==> src/rtl/cpu_pkg.sv <==
// Shared CPU definitions: default widths and the operand-forwarding source select.
package cpu_pkg;

  localparam int CPU_XLEN   = 32;
  localparam int CPU_NREG   = 32;
  localparam int CPU_AW     = 5;
  localparam int CPU_CTRL_W = 24;
  localparam int CPU_CNT_W  = 32;

  typedef enum logic [2:0] {
    FWD_ZERO,
    FWD_EX,
    FWD_MEM,
    FWD_WB,
    FWD_RF
  } fwd_sel_e;

  // Youngest producer wins; x0 beats everything so it can never be forwarded into.
  function automatic fwd_sel_e fwd_pick(input logic is_zero, input logic ex_hit,
                                        input logic mem_hit, input logic wb_hit);
    if (is_zero)      return FWD_ZERO;
    else if (ex_hit)  return FWD_EX;
    else if (mem_hit) return FWD_MEM;
    else if (wb_hit)  return FWD_WB;
    else              return FWD_RF;
  endfunction

endpackage

==> src/rtl/id_operand_stage_if.sv <==
// Decoded-instruction input channel and ID->EX output channel of the operand stage.
interface id_operand_stage_if
  import cpu_pkg::*;
#(
  parameter int XLEN   = CPU_XLEN,
  parameter int AW     = CPU_AW,
  parameter int CTRL_W = CPU_CTRL_W
);
  logic              in_valid;
  logic              in_ready;
  logic [XLEN-1:0]   in_pc;
  logic [AW-1:0]     in_rs1;
  logic [AW-1:0]     in_rs2;
  logic              in_use_rs1;
  logic              in_use_rs2;
  logic [AW-1:0]     in_rd;
  logic [XLEN-1:0]   in_imm;
  logic [CTRL_W-1:0] in_ctrl;

  logic              out_valid;
  logic              out_ready;
  logic [XLEN-1:0]   out_pc;
  logic [XLEN-1:0]   out_imm;
  logic [XLEN-1:0]   out_rs1_data;
  logic [XLEN-1:0]   out_rs2_data;
  logic [AW-1:0]     out_rs1;
  logic [AW-1:0]     out_rs2;
  logic [AW-1:0]     out_rd;
  logic [CTRL_W-1:0] out_ctrl;

  modport master (
    output in_valid, in_pc, in_rs1, in_rs2, in_use_rs1, in_use_rs2, in_rd, in_imm, in_ctrl,
    output out_ready,
    input  in_ready,
    input  out_valid, out_pc, out_imm, out_rs1_data, out_rs2_data, out_rs1, out_rs2, out_rd, out_ctrl
  );

  modport slave (
    input  in_valid, in_pc, in_rs1, in_rs2, in_use_rs1, in_use_rs2, in_rd, in_imm, in_ctrl,
    input  out_ready,
    output in_ready,
    output out_valid, out_pc, out_imm, out_rs1_data, out_rs2_data, out_rs1, out_rs2, out_rd, out_ctrl
  );

endinterface

==> src/rtl/regfile_2r1w.sv <==
// Integer register file: two combinational read ports, one synchronous write port, x0 reads zero.
module regfile_2r1w
  import cpu_pkg::*;
#(
  parameter int XLEN    = CPU_XLEN,
  parameter int NUM_REG = CPU_NREG,
  parameter int AW      = CPU_AW
) (
  input  logic            clk,
  input  logic            rst_n,
  input  logic            we,
  input  logic [AW-1:0]   waddr,
  input  logic [XLEN-1:0] wdata,
  input  logic [AW-1:0]   raddr_a,
  output logic [XLEN-1:0] rdata_a,
  input  logic [AW-1:0]   raddr_b,
  output logic [XLEN-1:0] rdata_b
);

  logic [XLEN-1:0] regs_reg [NUM_REG];

  // Entry 0 is reset and never written, so it always reads back zero.
  always_ff @(posedge clk or negedge rst_n) begin
    if (!rst_n) begin
      for (int i = 0; i < NUM_REG; i++) begin
        regs_reg[i] <= '0;
      end
    end else if (we && (waddr != '0)) begin
      regs_reg[waddr] <= wdata;
    end
  end

  assign rdata_a = regs_reg[raddr_a];
  assign rdata_b = regs_reg[raddr_b];

endmodule

==> src/rtl/id_operand_stage.sv <==
// Decode/operand-fetch stage: register file, EX/MEM/WB forwarding, load-use stall and ID->EX register.
module id_operand_stage
  import cpu_pkg::*;
#(
  parameter int XLEN    = CPU_XLEN,
  parameter int NUM_REG = CPU_NREG,
  parameter int AW      = CPU_AW,
  parameter int CTRL_W  = CPU_CTRL_W,
  parameter int CNT_W   = CPU_CNT_W
) (
  input  logic              clk,
  input  logic              rst_n,
  id_operand_stage_if.slave bus,
  input  logic              flush,
  input  logic              ex_valid,
  input  logic              ex_regwrite,
  input  logic              ex_is_load,
  input  logic [AW-1:0]     ex_rd,
  input  logic [XLEN-1:0]   ex_data,
  input  logic              mem_valid,
  input  logic              mem_regwrite,
  input  logic [AW-1:0]     mem_rd,
  input  logic [XLEN-1:0]   mem_data,
  input  logic              wb_we,
  input  logic [AW-1:0]     wb_rd,
  input  logic [XLEN-1:0]   wb_data,
  output logic              hazard_stall,
  output logic [CNT_W-1:0]  stall_cnt
);

  logic [AW-1:0]   src_addr     [2];
  logic            src_use      [2];
  logic [XLEN-1:0] rf_data      [2];
  logic [XLEN-1:0] op_data      [2];
  logic            src_conflict [2];

  logic              out_valid_reg;
  logic [XLEN-1:0]   out_pc_reg;
  logic [XLEN-1:0]   out_imm_reg;
  logic [XLEN-1:0]   out_rs1_data_reg;
  logic [XLEN-1:0]   out_rs2_data_reg;
  logic [AW-1:0]     out_rs1_reg;
  logic [AW-1:0]     out_rs2_reg;
  logic [AW-1:0]     out_rd_reg;
  logic [CTRL_W-1:0] out_ctrl_reg;
  logic [CNT_W-1:0]  stall_cnt_reg;

  logic in_ready_int;
  logic accept;

  assign src_addr[0] = bus.in_rs1;
  assign src_addr[1] = bus.in_rs2;
  assign src_use[0]  = bus.in_use_rs1;
  assign src_use[1]  = bus.in_use_rs2;

  regfile_2r1w #(
    .XLEN    (XLEN),
    .NUM_REG (NUM_REG),
    .AW      (AW)
  ) u_regfile (
    .clk     (clk),
    .rst_n   (rst_n),
    .we      (wb_we),
    .waddr   (wb_rd),
    .wdata   (wb_data),
    .raddr_a (src_addr[0]),
    .rdata_a (rf_data[0]),
    .raddr_b (src_addr[1]),
    .rdata_b (rf_data[1])
  );

  generate
    for (genvar gi = 0; gi < 2; gi++) begin : g_src
      logic            ex_hit;
      logic            mem_hit;
      logic            wb_hit;
      fwd_sel_e        sel;
      logic [XLEN-1:0] sel_data;

      // A load in EX has no data yet; it is handled by the stall, not by forwarding.
      assign ex_hit  = ex_valid & ex_regwrite & ~ex_is_load & (ex_rd == src_addr[gi]);
      assign mem_hit = mem_valid & mem_regwrite & (mem_rd == src_addr[gi]);
      assign wb_hit  = wb_we & (wb_rd == src_addr[gi]);
      assign sel     = fwd_pick(src_addr[gi] == '0, ex_hit, mem_hit, wb_hit);

      always_comb begin
        sel_data = rf_data[gi];
        case (sel)
          FWD_ZERO: sel_data = '0;
          FWD_EX:   sel_data = ex_data;
          FWD_MEM:  sel_data = mem_data;
          FWD_WB:   sel_data = wb_data;
          default:  sel_data = rf_data[gi];
        endcase
      end

      assign op_data[gi]      = sel_data;
      assign src_conflict[gi] = src_use[gi] & (ex_rd == src_addr[gi]);
    end
  endgenerate

  assign hazard_stall = bus.in_valid & ex_valid & ex_is_load & ex_regwrite & (ex_rd != '0) &
                        (src_conflict[0] | src_conflict[1]);

  // Flush always consumes the incoming beat so decode can move on to the redirected stream.
  assign in_ready_int = flush | ((~out_valid_reg | bus.out_ready) & ~hazard_stall);
  assign accept       = bus.in_valid & in_ready_int;

  always_ff @(posedge clk or negedge rst_n) begin
    if (!rst_n) begin
      out_valid_reg    <= 1'b0;
      out_pc_reg       <= '0;
      out_imm_reg      <= '0;
      out_rs1_data_reg <= '0;
      out_rs2_data_reg <= '0;
      out_rs1_reg      <= '0;
      out_rs2_reg      <= '0;
      out_rd_reg       <= '0;
      out_ctrl_reg     <= '0;
    end else if (flush) begin
      out_valid_reg <= 1'b0;
    end else if (accept) begin
      out_valid_reg    <= 1'b1;
      out_pc_reg       <= bus.in_pc;
      out_imm_reg      <= bus.in_imm;
      out_rs1_data_reg <= op_data[0];
      out_rs2_data_reg <= op_data[1];
      out_rs1_reg      <= bus.in_rs1;
      out_rs2_reg      <= bus.in_rs2;
      out_rd_reg       <= bus.in_rd;
      out_ctrl_reg     <= bus.in_ctrl;
    end else if (bus.out_ready && out_valid_reg) begin
      out_valid_reg <= 1'b0;
    end
  end

  always_ff @(posedge clk or negedge rst_n) begin
    if (!rst_n) begin
      stall_cnt_reg <= '0;
    end else if (hazard_stall && !flush && (stall_cnt_reg != {CNT_W{1'b1}})) begin
      stall_cnt_reg <= stall_cnt_reg + 1'b1;
    end
  end

  assign bus.in_ready     = in_ready_int;
  assign bus.out_valid    = out_valid_reg;
  assign bus.out_pc       = out_pc_reg;
  assign bus.out_imm      = out_imm_reg;
  assign bus.out_rs1_data = out_rs1_data_reg;
  assign bus.out_rs2_data = out_rs2_data_reg;
  assign bus.out_rs1      = out_rs1_reg;
  assign bus.out_rs2      = out_rs2_reg;
  assign bus.out_rd       = out_rd_reg;
  assign bus.out_ctrl     = out_ctrl_reg;
  assign stall_cnt        = stall_cnt_reg;

endmodule

==> src/flat_wrapper.sv <==
// flat-port wrapper written by rule: the top's interface ports become plain ports
module id_operand_stage_flat import cpu_pkg::*;
#(
  parameter int XLEN    = CPU_XLEN,
  parameter int NUM_REG = CPU_NREG,
  parameter int AW      = CPU_AW,
  parameter int CTRL_W  = CPU_CTRL_W,
  parameter int CNT_W   = CPU_CNT_W
)
  (clk, rst_n, flush, ex_valid, ex_regwrite, ex_is_load, ex_rd, ex_data, mem_valid, mem_regwrite, mem_rd, mem_data, wb_we, wb_rd, wb_data, hazard_stall, stall_cnt, bus_in_valid, bus_in_pc, bus_in_rs1, bus_in_rs2, bus_in_use_rs1, bus_in_use_rs2, bus_in_rd, bus_in_imm, bus_in_ctrl, bus_out_ready, bus_in_ready, bus_out_valid, bus_out_pc, bus_out_imm, bus_out_rs1_data, bus_out_rs2_data, bus_out_rs1, bus_out_rs2, bus_out_rd, bus_out_ctrl);
  id_operand_stage_if #(.XLEN(XLEN), .AW(AW), .CTRL_W(CTRL_W)) bus_i ();
  input  logic clk;
  input  logic rst_n;
  input  logic flush;
  input  logic ex_valid;
  input  logic ex_regwrite;
  input  logic ex_is_load;
  input  logic [AW-1:0] ex_rd;
  input  logic [XLEN-1:0] ex_data;
  input  logic mem_valid;
  input  logic mem_regwrite;
  input  logic [AW-1:0] mem_rd;
  input  logic [XLEN-1:0] mem_data;
  input  logic wb_we;
  input  logic [AW-1:0] wb_rd;
  input  logic [XLEN-1:0] wb_data;
  output logic hazard_stall;
  output logic [CNT_W-1:0] stall_cnt;
  input wire logic [$bits(bus_i.in_valid)-1:0] bus_in_valid;
  input wire logic [$bits(bus_i.in_pc)-1:0] bus_in_pc;
  input wire logic [$bits(bus_i.in_rs1)-1:0] bus_in_rs1;
  input wire logic [$bits(bus_i.in_rs2)-1:0] bus_in_rs2;
  input wire logic [$bits(bus_i.in_use_rs1)-1:0] bus_in_use_rs1;
  input wire logic [$bits(bus_i.in_use_rs2)-1:0] bus_in_use_rs2;
  input wire logic [$bits(bus_i.in_rd)-1:0] bus_in_rd;
  input wire logic [$bits(bus_i.in_imm)-1:0] bus_in_imm;
  input wire logic [$bits(bus_i.in_ctrl)-1:0] bus_in_ctrl;
  input wire logic [$bits(bus_i.out_ready)-1:0] bus_out_ready;
  output wire logic [$bits(bus_i.in_ready)-1:0] bus_in_ready;
  output wire logic [$bits(bus_i.out_valid)-1:0] bus_out_valid;
  output wire logic [$bits(bus_i.out_pc)-1:0] bus_out_pc;
  output wire logic [$bits(bus_i.out_imm)-1:0] bus_out_imm;
  output wire logic [$bits(bus_i.out_rs1_data)-1:0] bus_out_rs1_data;
  output wire logic [$bits(bus_i.out_rs2_data)-1:0] bus_out_rs2_data;
  output wire logic [$bits(bus_i.out_rs1)-1:0] bus_out_rs1;
  output wire logic [$bits(bus_i.out_rs2)-1:0] bus_out_rs2;
  output wire logic [$bits(bus_i.out_rd)-1:0] bus_out_rd;
  output wire logic [$bits(bus_i.out_ctrl)-1:0] bus_out_ctrl;
  assign bus_i.in_valid = bus_in_valid;
  assign bus_i.in_pc = bus_in_pc;
  assign bus_i.in_rs1 = bus_in_rs1;
  assign bus_i.in_rs2 = bus_in_rs2;
  assign bus_i.in_use_rs1 = bus_in_use_rs1;
  assign bus_i.in_use_rs2 = bus_in_use_rs2;
  assign bus_i.in_rd = bus_in_rd;
  assign bus_i.in_imm = bus_in_imm;
  assign bus_i.in_ctrl = bus_in_ctrl;
  assign bus_i.out_ready = bus_out_ready;
  assign bus_in_ready = bus_i.in_ready;
  assign bus_out_valid = bus_i.out_valid;
  assign bus_out_pc = bus_i.out_pc;
  assign bus_out_imm = bus_i.out_imm;
  assign bus_out_rs1_data = bus_i.out_rs1_data;
  assign bus_out_rs2_data = bus_i.out_rs2_data;
  assign bus_out_rs1 = bus_i.out_rs1;
  assign bus_out_rs2 = bus_i.out_rs2;
  assign bus_out_rd = bus_i.out_rd;
  assign bus_out_ctrl = bus_i.out_ctrl;
  id_operand_stage #(.XLEN(XLEN), .NUM_REG(NUM_REG), .AW(AW), .CTRL_W(CTRL_W), .CNT_W(CNT_W)) u_core (.clk(clk), .rst_n(rst_n), .bus(bus_i), .flush(flush), .ex_valid(ex_valid), .ex_regwrite(ex_regwrite), .ex_is_load(ex_is_load), .ex_rd(ex_rd), .ex_data(ex_data), .mem_valid(mem_valid), .mem_regwrite(mem_regwrite), .mem_rd(mem_rd), .mem_data(mem_data), .wb_we(wb_we), .wb_rd(wb_rd), .wb_data(wb_data), .hazard_stall(hazard_stall), .stall_cnt(stall_cnt));
endmodule
==> config.mk <==
export PLATFORM = ihp-sg13g2
export DESIGN_NAME = id_operand_stage_flat
export DESIGN_NICKNAME = d
export VERILOG_FILES = /design/src/rtl/cpu_pkg.sv /design/src/rtl/id_operand_stage_if.sv /design/src/rtl/regfile_2r1w.sv /design/src/rtl/id_operand_stage.sv /design/src/flat_wrapper.sv
export SDC_FILE = /design/constraint.sdc
export NUM_CORES = 2
export LEC_CHECK = 0
export ABC_AREA = 1
export BUFFER_PORTS_ARGS = -buffer_cell sg13g2_buf_4
export CORE_MARGIN = 22
export CORE_UTILIZATION = 64
export DETAILED_ROUTE_END_ITERATION = 10
export GPL_ROUTABILITY_DRIVEN = 0
export PLACE_DENSITY_LB_ADDON = 0.25
export SLEW_MARGIN = 20
export SYNTH_ARGS = -nofsm -noshare
export SYNTH_HDL_FRONTEND = slang
export SYNTH_HIERARCHICAL = 1
export SYNTH_SLANG_ARGS = --single-unit
==> constraint.sdc <==
create_clock -name clk -period 5 [get_ports clk]
set_clock_uncertainty 0.1 [all_clocks]
set_input_delay 1 -clock clk [delete_from_list [all_inputs] [get_ports clk]]
set_output_delay 1 -clock clk [all_outputs]
set_load 0.1 [all_outputs]
# After elaboration in Yosys (flattened, before gate mapping)
# Cells that the tools add are included.
[totals] romBits=0 mem_count=0 in_bits=227 output_inout_bits=202 word_cells=124 latchBits=0 reg_bits=1224 ramBits=0
[op_classes] eq_ne=13 mul=0 n_lt_le_gt_ge=4 div=0 n_bitwise=28 n_mux=22 reduce_logical=14 n_shift=0 add_sub_neg=1
[ops] cell="$bwmux W1024" n=1
[ops] cell="$bmux W32 S5" n=2
[ops] cell="$pmux W32 S4" n=2
[ops] cell="$demux W32 S5" n=1
[ops] cell="$mux W32" n=5
[ops] cell="$add A32 B1 Y32 const B" n=1
[ops] cell="$ne A32 B32 Y1 const B" n=1
[ops] cell="$eq A5 B5 Y1" n=6
[ops] cell="$mux W3" n=8
[ops] cell="$and A1 B1 Y1" n=18
[ops] cell="$ge A6 B6 Y1 const B" n=3
[ops] cell="$not A5 Y6" n=3
[ops] cell="$eq A3 B2 Y1 const B" n=4
[ops] cell="$logic_not A5 Y1" n=2
[ops] cell="$reduce_bool A5 Y1" n=2
[ops] cell="$eq A3 B1 Y1 const B" n=2
[ops] cell="$logic_not A3 Y1" n=2
[ops] cell="$lt A6 B1 Y1 const B" n=1
[ops] cell="$logic_and A1 B1 Y1" n=5
[ops] cell="$not A1 Y1" n=4
[ops] cell="$mux W1" n=3
[ops] cell="$or A1 B1 Y1" n=3
[ops] cell="$reduce_bool A3 Y1" n=1
[ops] cell="$reduce_and A2 Y1" n=1
[ops] cell="$logic_not A1 Y1" n=1

# Longest topological paths before layout
[logic_depth] word_depth=11 depth_mapped=16 depth_no_buf=14

# Cells and area by module
# Netlist, hierarchy kept.
[by_module_without_submodules] mod="regfile_2r1w" seq_area_each_um2=48596.9 n_inst=1 cells_per_inst=7907 area_each_um2=110649.4
[by_module_without_submodules] mod="id_operand_stage" seq_area_each_um2=9797.8 n_inst=1 cells_per_inst=964 area_each_um2=17897.2

# Least setup slack after synthesis
# OpenSTA, ideal clock, no wires.
[synth_path] path_kind="input-to-output" startpoint="input port bus_in_rs1[0]" endpoint="output port bus_in_ready" arrival_ps=2092 path_slack_ps=1808 path_buffers=1 required_time_ps=3900 cell_stages=10 cell_sequence="buf_2 > xor2_1 > nor4_1 > nand3b_1 > o21ai_1 > nand2_1 > nor2_1 > inv_1 > nand2_1 > inv_1"
[synth_between] elab_chain_cells=7
[synth_lines] item="from (decl)" line="flat_wrapper.sv:31" source="input wire logic [$bits(bus_i.in_rs1)-1:0] bus_in_rs1;"
[synth_lines] item="$eq A5 B5 Y1" line="id_operand_stage.sv:98" source="assign src_conflict[gi] = src_use[gi] & (ex_rd == src_addr[gi]);"
[synth_lines] item="$and A1 B1 Y1" line="id_operand_stage.sv:98"
[synth_lines] item="$or A1 B1 Y1" line="id_operand_stage.sv:103" source="(src_conflict[0] | src_conflict[1]);"
[synth_lines] item="$and A1 B1 Y1" line="id_operand_stage.sv:102" source="assign hazard_stall = bus.in_valid & ex_valid & ex_is_load & ex_regwrite & (ex_rd != '0) &"
[synth_lines] item="$not A1 Y1" line="id_operand_stage.sv:106" source="assign in_ready_int = flush | ((~out_valid_reg | bus.out_ready) & ~hazard_stall);"
[synth_lines] item="$and A1 B1 Y1" line="id_operand_stage.sv:106"
[synth_lines] item="$or A1 B1 Y1" line="id_operand_stage.sv:106"
[synth_lines] item="to (decl)" line="flat_wrapper.sv:39" source="output wire logic [$bits(bus_i.in_ready)-1:0] bus_in_ready;"
# No other way between the ends.

# Worst setup path after layout
[layout_path] startpoint="input port bus_in_rs1[2]" endpoint="output port bus_in_ready"
# The elaborated chain is that of the path after synthesis.

==> results.sh <==
export IMPL_port_buffers=428
export IMPL_max_freq_mhz=276.6
export IMPL_power_leakage_uw=4.651
export IMPL_grt_usage_pct=19.46
export IMPL_synth_xor_area_share_pct=0.5307
export IMPL_start_kind="input port"
export IMPL_totalNegativeSetupSlack_ps=0
export IMPL_fin_crit_sh_pct=72.30
export IMPL_slew_viol_final=0
export IMPL_largest_reg_flops=992
export IMPL_grt_pass1_wl_mm=542.8
export IMPL_fin_util_pct=70.45
export IMPL_num_fill_cells=9190
export IMPL_worstMarginPinSlew_ps=805.0
export IMPL_worstPathMaxFanout=8
export IMPL_mostFrequentLayoutCell="nand2_1"
export IMPL_cts_max_level=5
export IMPL_syn_instance_count=8871
export IMPL_core_area_um2=199800
export IMPL_die_w_um=492.2
export IMPL_yosysWarnings=5
export IMPL_cts_tree="done"
export IMPL_wl_per_cell_um=37.88
export IMPL_clock_latency_ps=430
export IMPL_drive_gt1_share_pct=8.009
export IMPL_crit_path_end_kind="output pin"
export IMPL_relSlewSlack_pct=67.89
export IMPL_drv_fanout=1
export IMPL_fin_nets=10210
export IMPL_area_growth_pct=9.478
export IMPL_status="complete, but fails checks"
export IMPL_io_pins=429
export IMPL_wl_mm=378.4
export IMPL_vias_per_cell=7.231
export IMPL_powerDensity_nw_per_um2=210.5
export IMPL_synth_seq_area_share_pct=45.43
export IMPL_dieArea_um2=242200
export IMPL_maxCapViolCount=0
export IMPL_postCtsHoldBufs=0
export IMPL_critPathRequiredTime_ps=3900
export IMPL_grt_pass1_vias=66430
export IMPL_grt_max_degree=17
export IMPL_cts_buffers=198
export IMPL_final_cell_mix="nand2_1 (2760), nand3_1 (1291), buf_1 (1228)"
export IMPL_routed_via_count=72230
export IMPL_syn_avg_cell_area_um2=14.49
export IMPL_critPathLaunch="bus_in_rs1[2]"
export IMPL_dp_hpwl_mm=293.0
export IMPL_synth_simple_gate_area_share_pct=28.22
export IMPL_postCtsSetupBuffers=0
export IMPL_ys_ff_latch=1192
export IMPL_antenna_found_initial=1
export IMPL_synth_top_area_share_pct=45.43
export IMPL_synthMuxAreaShare_pct=1.807
export IMPL_ctsResizeCount=0
export IMPL_reg2reg_from="u_core/stall_cnt[0]"
export IMPL_synth_area_um2=128500
export IMPL_cts_clk_slew_worst_paths_ps=20
export IMPL_taps=0
export IMPL_hp_class="flip-flop to flip-flop"
export IMPL_drt_pass1_iterations=6
export IMPL_synth_comb_area_leader="simple AND/OR/NAND/NOR gates"
export IMPL_cts_max_path_buffers=4
export IMPL_synth_compound_area_share_pct=11.58
export IMPL_syn_num_nets=9098
export IMPL_route_detailed_drc=0
export IMPL_postRouteAntennaNets=0
export IMPL_fin_crit_ps=3615
export IMPL_fp_dieH_um=492.2
export IMPL_root_buffer="buf_16"
export IMPL_cp_arrival_ps=2510
export IMPL_rsz0062_at_grt="false"
export IMPL_final_setup_viol_count=0
export IMPL_vdd_drop_max_mv=9.128
export IMPL_worstSetupPathType="input port to output pin"
export IMPL_globalRouteOverflowTotal=0
export IMPL_synth_area_leader_cell="dfrbpq_1"
export IMPL_synthTopCellsByArea="dfrbpq_1 (45%), nand2_1 (16%), nand3_1 (9.1%)"
export IMPL_initial_core_util_pct=64.35
export IMPL_min_from="u_core/u_regfile/regs_reg[964]"
export IMPL_drt_initial_drc_count=7615
export IMPL_failed_checks="max-fanout violations"
export IMPL_num_rows=118
export IMPL_finalHoldViolations=0
export IMPL_synthDistinctLibCells=33
export IMPL_cts_sinks=1192
## stage by stage
| step | power (uW) | instances | hold slack (ps) | setup slack (ps) | area [um^2] |
|---|---|---|---|---|---|
| 3_3_place_gp | 20150 | 9780 | 177.6 | 1338 | 131200 |
| 5_1_grt | 30300 | 9989 | 198.5 | 1253 | 140700 |
| 3_5_place_dp | 20310 | 9780 | 180.8 | 1263 | 131200 |
| 4_1_cts | 29370 | 9989 | 188.6 | 1424 | 140700 |
| 6_report | 29620 | 9990 | 186.7 | 1385 | 140700 |
| 2_1_floorplan | 18830 | 8871 | 166.7 | 1808 | 128500 |
## synth_stat cells, drive strengths merged
cell / count
a21o: 9
a21oi: 497
a221oi: 1
a22oi: 48
and2: 3
and3: 32
buf: 777
dfrbpq: 1192
inv: 592
mux2: 128
nand2: 2837
nand2b: 148
nand3: 1291
nand3b: 7
nand4: 27
nor2: 114
nor2b: 16
nor3: 33
nor4: 4
o21ai: 1068
xnor2: 32
xor2: 15
## power by group
part	switching [uW]	internal, uW	total (uW)
combinational	3030	1490	4520
clock	3110	6080	9190
sequential	811	15100	15900
## path summary, 6_finish.rpt
path / to / cells after the start / slack, ps
max in group asynchronous: u_core/bus.out_ctrl[19] / 7 / 2580
hold reg to reg: u_core/u_regfile/regs_reg[964] / 2 / 190
min in group asynchronous: u_core/u_regfile/regs_reg[768] / 2 / 890
hold / removal: u_core/u_regfile/regs_reg[964] / 2 / 190
setup reg to reg: u_core/stall_cnt[10] / 13 / 2330
setup / recovery: bus_in_ready / 12 / 1390
## area by class of cell
class | count | area [um^2] | area share (%)
clock buffers | 209 | 9480 | 6.736
flip-flops and latches | 1192 | 58390 | 41.49
inverters | 592 | 3253 | 2.312
diodes | 1 | 5.443 | 0.003868
repair buffers | 1686 | 15430 | 10.97
multi-input cells | 6310 | 54170 | 38.49
## logic make-up (layout without fill, tap and decap cells)
group,count (synthesis),after routing
AOI/OAI and AO/OA,1623,1623
xor gates and xnor gates,47,47
buffers and inverters,1369,2487
DFF,1192,1192
muxes,128,128
other,0,1
and+or+nand+nor,4512,4512
## routing by layer
metal   up-vias  GRT usage [%]  wire length (um)
Metal5        -         0.1530              2736
Metal4      281          3.837             50180
Metal3     5850          31.62            169900
Metal2    33910          43.67            155700
Metal1    32190              -                 -
## critical path, stage by stage
cell      delay, ps
buf_4           100
inv_1            80
nor2_1           50
nor4_1          190
nand3b_1        200
o21ai_1         140
nand2_1         130
nor2_1          230
inv_1           150
nand2_1          60
inv_1            50
buf_4           150
Note: power is estimated with default switching activity, not from simulation.
